--- config.mk ---
export PLATFORM = ihp-sg13g2
export DESIGN_NAME = spin_readout
export DESIGN_NICKNAME = d
export VERILOG_FILES = /design/src/rtl/spin_readout.sv
export SDC_FILE = /design/constraint.sdc
export NUM_CORES = 1
export LEC_CHECK = 0
export BUFFER_PORTS_ARGS = -buffer_cell sg13g2_buf_2
export CAP_MARGIN = 20
export CORE_ASPECT_RATIO = 1.75
export CORE_MARGIN = 20
export CORE_UTILIZATION = 60
export CTS_CLUSTER_SIZE = 7
export DETAILED_ROUTE_END_ITERATION = 8
export GPL_TIMING_DRIVEN = 1
export HOLD_SLACK_MARGIN = 0.03
export PLACE_DENSITY = 0.81
export SYNTH_ARGS = -nofsm -noshare
export SYNTH_HDL_FRONTEND = slang
export SYNTH_SLANG_ARGS = --single-unit
--- constraint.sdc ---
create_clock -name clk -period 3.7 [get_ports clk]
set_clock_uncertainty 0.15 [all_clocks]
set_input_delay 0.555 -clock clk [delete_from_list [all_inputs] [get_ports clk]]
set_output_delay 0.555 -clock clk [all_outputs]
set_load 0.1 [all_outputs]
--- src/rtl/spin_readout.sv ---
// Spin readout for the coupled-oscillator array: synchronise each oscillator and the
// reference, count phase mismatches over a fixed window, majority-decide one spin per lane.
module spin_readout #(
   parameter int N           = 8,
   parameter int SAMPLE_BITS = 8,
   parameter int SYNC_STAGES = 2
) (
   input  logic         clk,
   input  logic         rst,
   input  logic [N-1:0] osc_in,
   input  logic         ref_in,
   input  logic         start,
   output logic         ready,
   output logic [N-1:0] spins_out,
   output logic         spins_valid,
   input  logic         spins_ack
);

   localparam int SETTLE_W = (SYNC_STAGES > 1) ? $clog2(SYNC_STAGES) : 1;
   localparam logic [SETTLE_W-1:0]    SETTLE_LAST = SETTLE_W'(SYNC_STAGES - 1);
   localparam logic [SAMPLE_BITS-1:0] SAMPLE_LAST = '1;
   localparam logic [SAMPLE_BITS:0]   HALF        = (SAMPLE_BITS + 1)'(2 ** (SAMPLE_BITS - 1));

   typedef enum logic [2:0] {
      IDLE,
      SETTLE,
      SAMPLE,
      DECIDE,
      HOLD
   } state_t;

   state_t state_reg, state_next;

   // Bit N of every stage carries the reference, bits N-1:0 the oscillators.
   logic [N:0]             sync_reg [SYNC_STAGES];
   logic [N-1:0]           osc_s;
   logic                   ref_s;

   logic [SETTLE_W-1:0]    settle_cnt_reg;
   logic [SAMPLE_BITS-1:0] sample_cnt_reg;
   logic [SAMPLE_BITS:0]   cnt_reg  [N];
   logic [SAMPLE_BITS:0]   cnt_next [N];
   logic [N-1:0]           decision;
   logic [N-1:0]           spins_out_reg;

   assign osc_s = sync_reg[SYNC_STAGES-1][N-1:0];
   assign ref_s = sync_reg[SYNC_STAGES-1][N];

   always_ff @(posedge clk) begin
      if (rst) begin
         for (int s = 0; s < SYNC_STAGES; s++) begin
            sync_reg[s] <= '0;
         end
      end else begin
         sync_reg[0] <= {ref_in, osc_in};
         for (int s = 1; s < SYNC_STAGES; s++) begin
            sync_reg[s] <= sync_reg[s-1];
         end
      end
   end

   genvar gi;
   generate
      for (gi = 0; gi < N; gi++) begin : g_lane
         logic mismatch;
         assign mismatch     = osc_s[gi] ^ ref_s;
         assign cnt_next[gi] = cnt_reg[gi] + {{SAMPLE_BITS{1'b0}}, mismatch};
         // Strictly more than half the window: an exact tie reads as in-phase.
         assign decision[gi] = (cnt_reg[gi] > HALF);
      end
   endgenerate

   always_ff @(posedge clk) begin
      if (rst) begin
         state_reg <= IDLE;
      end else begin
         state_reg <= state_next;
      end
   end

   always_comb begin
      state_next = state_reg;
      case (state_reg)
         IDLE: begin
            if (start) begin
               state_next = SETTLE;
            end
         end
         SETTLE: begin
            if (settle_cnt_reg == SETTLE_LAST) begin
               state_next = SAMPLE;
            end
         end
         SAMPLE: begin
            if (sample_cnt_reg == SAMPLE_LAST) begin
               state_next = DECIDE;
            end
         end
         DECIDE: begin
            state_next = HOLD;
         end
         HOLD: begin
            if (spins_ack) begin
               state_next = IDLE;
            end
         end
         default: begin
            state_next = IDLE;
         end
      endcase
   end

   always_ff @(posedge clk) begin
      if (rst) begin
         settle_cnt_reg <= '0;
         sample_cnt_reg <= '0;
         spins_out_reg  <= '0;
         for (int i = 0; i < N; i++) begin
            cnt_reg[i] <= '0;
         end
      end else begin
         case (state_reg)
            IDLE: begin
               if (start) begin
                  settle_cnt_reg <= '0;
                  sample_cnt_reg <= '0;
                  for (int i = 0; i < N; i++) begin
                     cnt_reg[i] <= '0;
                  end
               end
            end
            SETTLE: begin
               settle_cnt_reg <= settle_cnt_reg + SETTLE_W'(1);
            end
            SAMPLE: begin
               // Wraps back to zero on the last window cycle, ready for the next run.
               sample_cnt_reg <= sample_cnt_reg + SAMPLE_BITS'(1);
               for (int i = 0; i < N; i++) begin
                  cnt_reg[i] <= cnt_next[i];
               end
            end
            DECIDE: begin
               spins_out_reg <= decision;
            end
            default: begin
            end
         endcase
      end
   end

   assign ready       = (state_reg == IDLE);
   assign spins_valid = (state_reg == HOLD);
   assign spins_out   = spins_out_reg;

endmodule

== After elaboration in Yosys (flattened, before gate mapping) ==
Memory sizes are Yosys's and may differ from the RTL's.
Cells that the tools add are included.

* Register bits: 20
* Memory bits (writable): 90
* Bits of input ports: 13
* Output and inout bits: 10
* Word-level logic and storage cells: 102
* Memories kept: 2

* Add/subtract/negate cells: 10
* $lt $le $gt $ge: 8
* Eq/ne operators: 9
* Muxes and demuxes: 37
* Bitwise logic cells: 26
* Reductions and logical operators: 6

{| class="wikitable"
|+ Memory list
! name !! depth !! bits a word !! rd ports !! clocked after memory_dff !! write ports !! RTL line !! RTL
|-
| cnt_reg || 8 || 9 || 8 || 0 || 8 || 41 || <nowiki>logic [SAMPLE_BITS:0] cnt_reg [N];</nowiki>
|-
| sync_reg || 2 || 9 || 2 || 0 || 2 || 35 || <nowiki>logic [N:0] sync_reg [SYNC_STAGES];</nowiki>
|}

{| class="wikitable"
|+ Operators by type and width
! cell !! number
|-
| $mux 9 || 18
|-
| $add 9x1->9 || 8
|-
| $gt 9x8->1 const B || 8
|-
| $or 1x1->1 || 18
|-
| $pmux 8 s2 || 1
|-
| $pmux 3 s5 || 1
|-
| $mux 3 || 4
|-
| $mux 1 || 11
|-
| $add 8x1->8 const B || 1
|-
| $eq 8x8->1 const B || 1
|-
| $mux 8 || 1
|-
| $xor 1x1->1 || 8
|-
| $eq 3x2->1 const B || 2
|-
| $ne 2x2->1 const B || 3
|-
| $reduce_and 2->1 || 2
|-
| $reduce_and 4->1 || 1
|-
| $reduce_bool 2->1 || 2
|-
| $eq 3x1->1 const B || 1
|-
| $eq 3x3->1 const B || 1
|-
| $logic_not 3->1 || 1
|-
| $ne 2x1->1 const B || 1
|-
| $pmux 1 s2 || 1
|-
| $add 1x1->1 const B || 1
|}

== Longest topological paths before layout ==
Gate-level depths: netlist (run 1).

* Depth after elaboration: 6
* Gate-level depth with buffers: 8
* Gate-level depth less buffers: 4

== Worst setup path after synthesis (run 1) ==
Ideal clock, no wire load.

* Kind: register to register
* From: register state_reg[0]
* To: memory cnt_reg[0][14] in the netlist's numbering
* Library setup time: 0.122 ns
* Arrival: 1.922 ns
* Slack: 1.507 ns
* Stages on the path, launching flop included: 8
* Path buffers: 3
* Period minus slack after synthesis: 2.193 ns
* Cells stage by stage: dfrbpq_1 > buf_4 > nor3_1 > a21o_1 > buf_8 > buf_8 > nor2_1 > mux2_1

{| class="wikitable"
|+ RTL lines
! element !! RTL line !! RTL
|-
| start: declaration || 32 || <nowiki>state_t state_reg, state_next;</nowiki>
|-
| start signal: assignment || 77 || <nowiki>state_reg <= state_next;</nowiki>
|-
| end: declaration || 41 ||
|}

==> results_dict.tcl, run 1 <==
set metrics [dict create \
    initial_core_util_pct 61.67 \
    postSynthAreaPerCell_sq_um 16.94 \
    largest_reg_flops 72 \
    crit_path_start "state_reg[2]$_SDFFE_PP0P_" \
    critical_path_buf_inv_count 5 \
    hold_slack_ns 0.1089 \
    fin_total_pwr_mw 2.743 \
    grt_pass1_wl_um 29640 \
    p_int_mw 2.315 \
    synth-warning-count 1 \
    largest_net_degree_at_the_start_of_global_routing 17 \
    first_global_vias 4731 \
    clock_sink_count 110 \
    crit_arrival_ns 1.93 \
    first_iter_violations 409 \
    holdCritStartpoint "sync_reg[0][4]$_SDFF_PP0_" \
    1st_pass_router_iterations 5 \
    critPathSlowestCell "nand2_1" \
    ioPinCount 23 \
    timing.critical_path.cells "buf_1 -> buf_1 -> nor2_2 -> nand2_1 -> buf_1 -> buf_1 -> buf_1 -> o21ai_1 -> a21o_1" \
    relSlewSlack_pct 79.26 \
    core_area_sq_um 17610 \
    drt-metal2-wl_um 10590 \
    critical_path.max_stage_delay_ns 0.22 \
    max-vdd-ir-drop_mv 2.493 \
    power_frac_seq_pct 59.8 \
    via_count 4903 \
    worstMarginPinSlew_ns 0.5202 \
    grt.overflow.total 0 \
    num-nets-final 794 \
    fin_ws_ns 1.799 \
    worst-setup-path-type "reg -> reg" \
    final_layout_size_suffix_gt1_share_pct 5.890 \
    fin_crit_ns 1.901 \
    critPathMaxFanout 8 \
    filler_cell_count 841 \
    wl_metal4_um 1077 \
    setup-tns-final_ns 0 \
    cts_tree "built" \
    worst_setup_timing_slack_at_the_placement_stage_ns 1.703 \
    hold_class "reg -> reg" \
    netlist_area_sq_um 10860 \
    total_switching_power_mw 0.4280 \
    share_clk_of_total_power_pct 35.6 \
    status "finished with violations" \
    cts_repair_resize_count 0 \
    synth_seq_cells 110 \
    setup_violations 0 \
    fin_crit_sh_pct 51.38 \
    yosys.area.top_type_share_pct 49.62 \
    synthesized_instance_count 641 \
    library_cell_occupying_the_most_area_in_the_post_synthesis_netlist "dfrbpq_1" \
    wl_metal3_um 6611 \
    crit_required_ns 3.73 \
    clock_latency_of_the_later_clocked_register_in_the_worst_skew_pair_ns 0.30 \
    post_synth_main_area_contributors "dfrbpq_1 50%, o21ai_1 4.5%, mux2_1 3.8%" \
    cap_viol_max_count 0 \
    setup.worst_path.start_class "flop" \
    dieWidth_um 141.7 \
    comb_power_share_pct 4.7 \
    failed_checks "fanout limit" \
    cell_rows 46 \
    rsz0062_at_grt "false" \
    clk_pin_slew_worst_paths_ns 0.03 \
    post_cts_setup_bufs 0 \
    clock_tree.root_cell "buf_8" \
    crit-reg2reg-launch "state_reg[2]$_SDFFE_PP0P_" \
    detail_route.vias_per_cell 6.278 \
    maxClockFrequency_ghz 0.5260 \
    floorplan.tapcells 0 \
    p_leak_nw 396.8 \
    chipHeight_um 218.0 \
    antenna_violations_before_repair 0 \
    critPathMostFrequentCell "buf_1" \
    syn_to_final_growth_pct 12.85 \
    timing.critical_path.to_type "flop" \
    power_density_nw_per_um2 223.8 \
    fanout_violations 1 \
    route.detailed.drc 0 \
    dpl.hpwl_um 14030 \
    ant_nets 0 \
    switching_share_pct 15.60 \
    h-tree-depth 4 \
    hold_buffers 0 \
    seq_area_frac_synth_pct 49.62 \
    detail_routed_net_length_per_standard_cell_um 23.40 \
    netlist-cell-type-count 34 \
    timing.final.hold_violations 0 \
    port_buffers 22 \
    diodes 0 \
    regToRegSetupSlack_ns 1.80 \
    grt.total_usage_pct 8.363 \
    synthFlopType "dfrbpq_1" \
    route.final.wire_length_um 18280 \
    critPathTopFamily "buffers and inverters" \
    clockBufferDepth 2 \
    globalplace.congestion 0.5096 \
    tritoncts.num_buffers 17 \
    dieArea_sq_um 30890 \
    timing_max_transition_violations_final 0 \
]
## kinds of logic after synthesis
group                     share of synthesized area, %
and+or+nand+nor                                  24.92
AOI/OAI and AO/OA                                10.29
DFF                                              49.62
buffers and inverters                            7.117
xor gates and xnor gates                         4.143
muxes                                            3.842
other                                          0.06682
## through the flow
step                instance area, sq um  utilization, %  cells
finish                             12260           69.60    781
global route                       12260           69.60    781
CTS                                12260           69.60    781
detailed placement                 11500           65.28    762
global placement                   11500           65.28    762
floorplan                          11650               -    750
## Yosys cell counts, types with 2 or more instances
master,number
dfrbpq_1,110
o21ai_1,54
nor2_1,44
nor3_1,39
a21oi_1,37
nand2_1,35
nand3_1,33
nor4_1,27
inv_1,26
nand4_1,26
and2_1,24
mux2_1,23
nor2b_1,21
a21o_1,19
xnor2_1,19
buf_1,15
buf_2,15
xor2_1,12
buf_4,9
nand3b_1,8
or3_1,8
and4_1,7
buf_8,7
and3_1,4
nand2b_1,3
nor2_2,3
a21oi_2,2
a22oi_1,2
buf_16,2
or2_1,2
or4_1,2
## routing by layer
layer   track usage (%)  share of wire, %
Metal5                0                 0
Metal2            24.21                58
Metal4           0.2074               5.9
Metal3            10.57                36
## final cells by class
type                    count  area, sq um  area share, %
clock inverters             2        10.89        0.08882
multi-input cells         456         4692          38.28
clock buffers              17        749.3          6.114
repair buffers             60        475.4          3.879
inverters                  26        141.5          1.155
tie cells                 110        798.3          6.514
flip-flops and latches    110         5389          43.97
## power groups by stage
stage / clock, mW / sequential [mW] / combinational [mW]
6_report: 0.975 / 1.64 / 0.128
5_1_grt: 1.03 / 1.64 / 0.143
4_1_cts: 0.993 / 1.64 / 0.125
3_5_place_dp: 0 / 1.65 / 0.125
3_3_place_gp: 0 / 1.65 / 0.122
2_1_floorplan: 0 / 1.65 / 0.111
## path summary, 6_finish.rpt
check	to	cells past startpoint
worst max-delay path	cnt_reg[0][31]$_SDFFCE_PN0P_	9
worst min-delay path	sync_reg[0][13]$_SDFF_PP0_	1
worst max register to register	cnt_reg[0][31]$_SDFFCE_PN0P_	9
worst min register to register	sync_reg[0][13]$_SDFF_PP0_	1
## cells in the final DEF (no fill, tap or decap)
master / synthesis / final
a22oi_1: 2 / 2
a21o_1: 19 / 19
nand4_1: 26 / 26
inv_1: 26 / 28
tiehi: 1 / 110
nor4_2: 1 / 1
nor2_2: 3 / 3
nor2_1: 44 / 44
mux2_1: 23 / 23
buf_16: 2 / 16
or4_1: 2 / 2
o21ai_1: 54 / 54
dfrbpq_1: 110 / 110
or2_1: 2 / 2
buf_1: 15 / 38
xor2_1: 12 / 12
nand2b_1: 3 / 3
nand3_1: 33 / 33
and3_1: 4 / 4
buf_8: 7 / 1
and4_1: 7 / 7
nand2_1: 35 / 35
nand3b_1: 8 / 8
or3_1: 8 / 8
nor3_1: 39 / 39
and2_1: 24 / 24
nor4_1: 27 / 27
nand2_2: 1 / 1
nor2b_1: 21 / 21
a21oi_1: 37 / 37
a21oi_2: 2 / 2
buf_2: 15 / 22
xnor2_1: 19 / 19
Power figures use the tool's default switching activity.
==> inputs of run 2 (changes only) <==
- CORE_UTILIZATION: 60 -> 55
- PLACE_DENSITY: 0.81 -> 0.79
- clock period: 3.7 -> 1.7 ns (I/O delays scaled with it)
==> run 2 against run 1 <==
The flow still finishes with violations (fanout limit). Global-route usage fell by 0.21 points. Core utilization fell by 3.9 points. Sequential cell count did not move. Worst hold slack got worse by 0.021 ns. Critical path depth fell by 4. Highest routed layer is now Metal5. Largest power group unchanged. Power rose by 120%. Worst setup slack got worse by 1.7 ns. Die area rose by 6.9%. Routed wire length rose by 2.4%. Critical endpoint is now cnt_reg[1][11]$_SDFFCE_PN0P_.
==> results_dict.tcl, run 2 (same netlist as run 1, synthesis figures left out) <==
set metrics [dict create \
    final_core_density_pct 65.71 \
    dp.cells 778 \
    cell_rows 48 \
    failed_checks "fanout limit" \
    detail_route.vias_per_cell 6.139 \
    p_leak_nw 480.1 \
    timing.critical_path.to_type "flop" \
    wl_metal4_um 1328 \
    globalplace.congestion 0.5061 \
    worstMarginPinSlew_ns 0.3735 \
    detail_routed_net_length_per_standard_cell_um 23.19 \
    fin_ws_ns 0.1221 \
    diodes 0 \
    grt.total_usage_pct 8.156 \
    cap_viol_max_count 0 \
    h-tree-depth 4 \
    p_int_mw 5.065 \
    power_density_nw_per_um2 477.7 \
    clock_sink_count 110 \
    final_layout_size_suffix_gt1_share_pct 6.939 \
    crit_arrival_ns 1.61 \
    max-vdd-ir-drop_mv 5.353 \
    share_clk_of_total_power_pct 35.4 \
    worst_setup_timing_slack_at_the_placement_stage_ns 0.1330 \
    wl_metal3_um 6615 \
    rsz0062_at_grt "false" \
    fanout_violations 1 \
    largest_net_degree_at_the_start_of_global_routing 17 \
    clockBufferDepth 2 \
    port_buffers 22 \
    clock_tree.root_cell "buf_8" \
    largest_reg_flops 72 \
    antenna_violations_before_repair 0 \
    hold_slack_ns 0.08760 \
    relSlewSlack_pct 85.10 \
    1st_pass_router_iterations 4 \
    core_area_sq_um 19160 \
    setup-tns-final_ns 0 \
    tritoncts.num_buffers 17 \
    first_global_vias 4879 \
    grt.overflow.total 0 \
    via_count 4954 \
    ioPinCount 23 \
    chipHeight_um 225.9 \
    dpl.hpwl_um 14130 \
    design_area_final_sq_um 12590 \
    num-nets-final 820 \
    status "finished with violations" \
    timing.final.hold_violations 0 \
    final-instance-count-excl-fill 807 \
    route.detailed.drc 0 \
    timing_max_transition_violations_final 0 \
    cts_tree "built" \
    fin_total_pwr_mw 6.015 \
    hold_class "in -> reg" \
    drt-metal2-wl_um 10760 \
    switching_share_pct 15.79 \
    clk_pin_slew_worst_paths_ns 0.03 \
    grt_pass1_wl_um 30910 \
    fin_crit_ns 1.578 \
    critPathMaxFanout 8 \
    dieWidth_um 146.2 \
    fin_crit_sh_pct 92.82 \
    crit_required_ns 1.74 \
    mostFrequentLayoutCells "110 x dfrbpq_1, 110 x tiehi, 54 x o21ai_1" \
    post_cts_setup_bufs 0 \
    ant_nets 0 \
    total_switching_power_mw 0.9495 \
    floorplan.tapcells 0 \
    clock_latency_of_the_later_clocked_register_in_the_worst_skew_pair_ns 0.30 \
    maxClockFrequency_ghz 0.6337 \
    worst-setup-path-type "reg -> reg" \
    syn_to_final_growth_pct 15.92 \
    comb_power_share_pct 5.3 \
    setup_violations 0 \
    initial_core_util_pct 56.69 \
    setup.worst_path.start_class "flop" \
    dieArea_sq_um 33030 \
    first_iter_violations 370 \
    power_frac_seq_pct 59.3 \
    route.final.wire_length_um 18710 \
    dpl-instance-area_sq_um 11660 \
]
run 2: final timing paths:
check	from	endpoint	slack (ns)	cells after the start
max	sync_reg[0][17]$_SDFF_PP0_	cnt_reg[1][11]$_SDFFCE_PN0P_	0.12	5
min	rst	state_reg[1]$_SDFFE_PP0P_	0.09	3
max reg2reg	sync_reg[0][17]$_SDFF_PP0_	cnt_reg[1][11]$_SDFFCE_PN0P_	0.12	5
min reg2reg	sync_reg[0][2]$_SDFF_PP0_	sync_reg[0][11]$_SDFF_PP0_	0.11	1
run 2: area by class of cell:
class	count	area, sq um
inverter	26	141.5
clock inverter	2	10.89
fill	925	6570
multi-input combinational	456	4701
timing repair buffer	86	800.2
clock buffer	17	749.3
tie	110	798.3
sequential	110	5389
run 2: worst max-delay path, cell delays in order, from the launching register on:
cell and delay, ns:
dfrbpq_1 0.30, buf_1 0.25, xor2_1 0.33, nand3_1 0.17, a21o_1 0.15, a21o_1 0.11
run 2: per-layer routing:
metal / part of all wire (%) / global-route usage (%)
Metal5: 0.021 / 0
Metal4: 7.1 / 0.3197
Metal3: 35 / 9.986
Metal2: 58 / 24.13
run 2: what timing repair did:
item | CTS | global route
endpoints found under the setup margin | 0 | 4
endpoints found under the hold margin | 10 | 0
resized for setup | 0 | 1
hold buffers | 10 | 0
run 2: power by group through the flow:
stage	clock network [mW]	registers, mW	logic [mW]
after CTS	2.16	3.57	0.310
final	2.13	3.57	0.317
after detailed placement	0	3.60	0.293
after global placement	0	3.60	0.281
after floorplan	0	3.60	0.243
after global routing	2.26	3.57	0.352
==> inputs of run 3 (changes only) <==
- CORE_UTILIZATION: 55 -> 60
- PLACE_DENSITY: 0.79 -> 0.8
- clock period: 1.7 -> 1.5 ns (I/O delays scaled with it)
==> run 3 against run 2 <==
The run still ends with fanout limit unresolved. Register-to-register slack worse by 0.04 ns. Via count grew 4.6%. Non-clock buffer count up 17. Sequential power grew 13%. Routed wire length is 2.8% higher. Critical path depth is 2 lower. Core utilization grew 6.9 points. Global-route usage increased by 0.75 points. Die area down 6.5%. Sequential cell count unchanged. Count of clock-buffer cells in the layout is the same. Final area up 1.6%. Highest routed layer unchanged.
==> results_dict.tcl, run 3 (same netlist as run 1, synthesis figures left out) <==
set metrics [dict create \
    metal4_usage_pct 0.9483 \
    ioPinCount 23 \
    timing.final.hold_violations 0 \
    most_used_routing_layer_in_global_routing "Metal2" \
    crit_required_ns 1.12 \
    grt.overflow.total 0 \
    route.detailed.drc 0 \
    timing_max_transition_violations_final 0 \
    clock_latency_of_the_later_clocked_register_in_the_worst_skew_pair_ns 0.30 \
    1st_pass_router_iterations 5 \
    route.final.wire_length_um 19230 \
    timing.critical_path.cells "buf_2 -> nor3_2 -> buf_2" \
    core_area_sq_um 17610 \
    area.sequential_sq_um 5389 \
    dieWidth_um 141.7 \
    filler_cell_count 797 \
    critPathMostFrequentCell "buf_2" \
    largest_reg_flops 72 \
    tritoncts.num_buffers 17 \
    detail_route.vias_per_cell 6.286 \
    p_leak_nw 373.7 \
    cell_rows 46 \
    grt_util_metal2_pct 25.53 \
    critPathMaxFanout 7 \
    fin_crit_ns 1.422 \
    grt_pass1_wl_um 31400 \
    detail_routed_net_length_per_standard_cell_um 23.33 \
    hold_class "reg -> reg" \
    relSlewSlack_pct 88.84 \
    mostFrequentLayoutCells "110 x dfrbpq_1, 110 x tiehi, 54 x o21ai_1" \
    wl_metal4_um 1613 \
    setup.worst_path.start_class "flop" \
    timing.critical_path.to_type "output port" \
    clock_sink_count 110 \
    maxClockFrequency_ghz 0.7031 \
    via_count 5180 \
    first_global_vias 4913 \
    max-vdd-ir-drop_mv 8.499 \
    grt.total_usage_pct 8.903 \
    dpl.hpwl_um 14440 \
    setup_violations 0 \
    port_buffers 22 \
    antenna_violations_before_repair 0 \
    initial_core_util_pct 61.67 \
    fanout_violations 1 \
    first_iter_violations 382 \
    globalplace.congestion 0.5117 \
    worst_setup_timing_slack_at_the_placement_stage_ns 0.008591 \
    diodes 0 \
    rsz0062_at_grt "false" \
    crit_arrival_ns 1.05 \
    cts_tree "built" \
    failed_checks "fanout limit" \
    critPathTopFamily "buffers and inverters" \
    setup-tns-final_ns 0 \
    worstMarginPinSlew_ns 0.2798 \
    power_density_nw_per_um2 534.8 \
    fin_crit_sh_pct 94.82 \
    largest_net_degree_at_the_start_of_global_routing 17 \
    multi_input_comb_area_sq_um 4703 \
    critical_path_buf_inv_count 2 \
    dpl-instance-area_sq_um 11760 \
    floorplan.tapcells 0 \
    ant_nets 0 \
    h-tree-depth 4 \
    worst-setup-path-type "reg -> out" \
    wl_metal3_um 6544 \
    fin_ws_ns 0.07772 \
    design_area_final_sq_um 12790 \
    cap_viol_max_count 0 \
    dieArea_sq_um 30890 \
    critical_path.max_stage_delay_ns 0.26 \
    clock_tree.root_cell "buf_8" \
    final_layout_size_suffix_gt1_share_pct 8.252 \
    clockBufferDepth 2 \
    critPathSlowestCell "buf_2" \
    drt-metal2-wl_um 11040 \
    status "finished with violations" \
    num-nets-final 837 \
    syn_to_final_growth_pct 17.77 \
    gr-usage-metal3_pct 10.87 \
    chipHeight_um 218.0 \
    clk_pin_slew_worst_paths_ns 0.03 \
]
run 3: cell types whose count changed in the layout (fill, tap and decap cells not counted):
cell	delta
buf_8	+4
buf_1	+5
buf_4	-2
dlygate4sd3_1	+1
buf_2	+9
and2_2	+1
and2_1	-1
run 3: power by group:
| group | internal (mW) | switching [mW] |
|---|---|---|
| clock | 1.60 | 0.809 |
| sequential | 4.02 | 0.0239 |
| combinational | 0.140 | 0.247 |
run 3: worst paths after layout:
kind / slack [ns] / startpoint / cells past startpoint / endpoint
setup / recovery: 0.08 / state_reg[1]$_SDFFE_PP0P_ / 3 / ready
hold / removal: 0.11 / sync_reg[0][3]$_SDFF_PP0_ / 1 / sync_reg[0][12]$_SDFF_PP0_
setup reg to reg: 0.08 / state_reg[1]$_SDFFE_PP0P_ / 7 / cnt_reg[0][19]$_SDFFCE_PN0P_
hold reg to reg: 0.11 / sync_reg[0][3]$_SDFF_PP0_ / 1 / sync_reg[0][12]$_SDFF_PP0_
run 3: area by class of cell:
type,instances,share of cell area [%]
clock buffers,17,5.858
clock inverters,2,0.08511
inverters,26,1.106
multi-input cells,456,36.77
flip-flops and latches,110,42.13
tie cells,110,6.241
repair buffers,103,7.816
run 3: metal layers:
layer | vias up | part of all wire (%)
Metal4 | 4 | 8.4
Metal5 | - | 0.17
Metal1 | 2586 | -
Metal3 | 276 | 34
Metal2 | 2314 | 57
run 3: repair_timing:
action | CTS | global route
gates resized for setup | 1 | 5
setup endpoints to repair | 3 | 19
hold buffers | 11 | 0
pin swaps | 1 | 2
setup buffers | 2 | 6
hold endpoints to repair | 11 | 0
run 3: through the flow:
stage               power [mW]  util (%)  hold slack, ns  std cells
global route             7.033     72.64          0.1005        824
detailed placement       4.425     66.77         0.09996        786
global placement         4.411     66.73         0.09758        785
finish                   6.841     72.64          0.1068        824
floorplan                4.355         -         0.09636        750
CTS                      6.871     72.32         0.08799        818
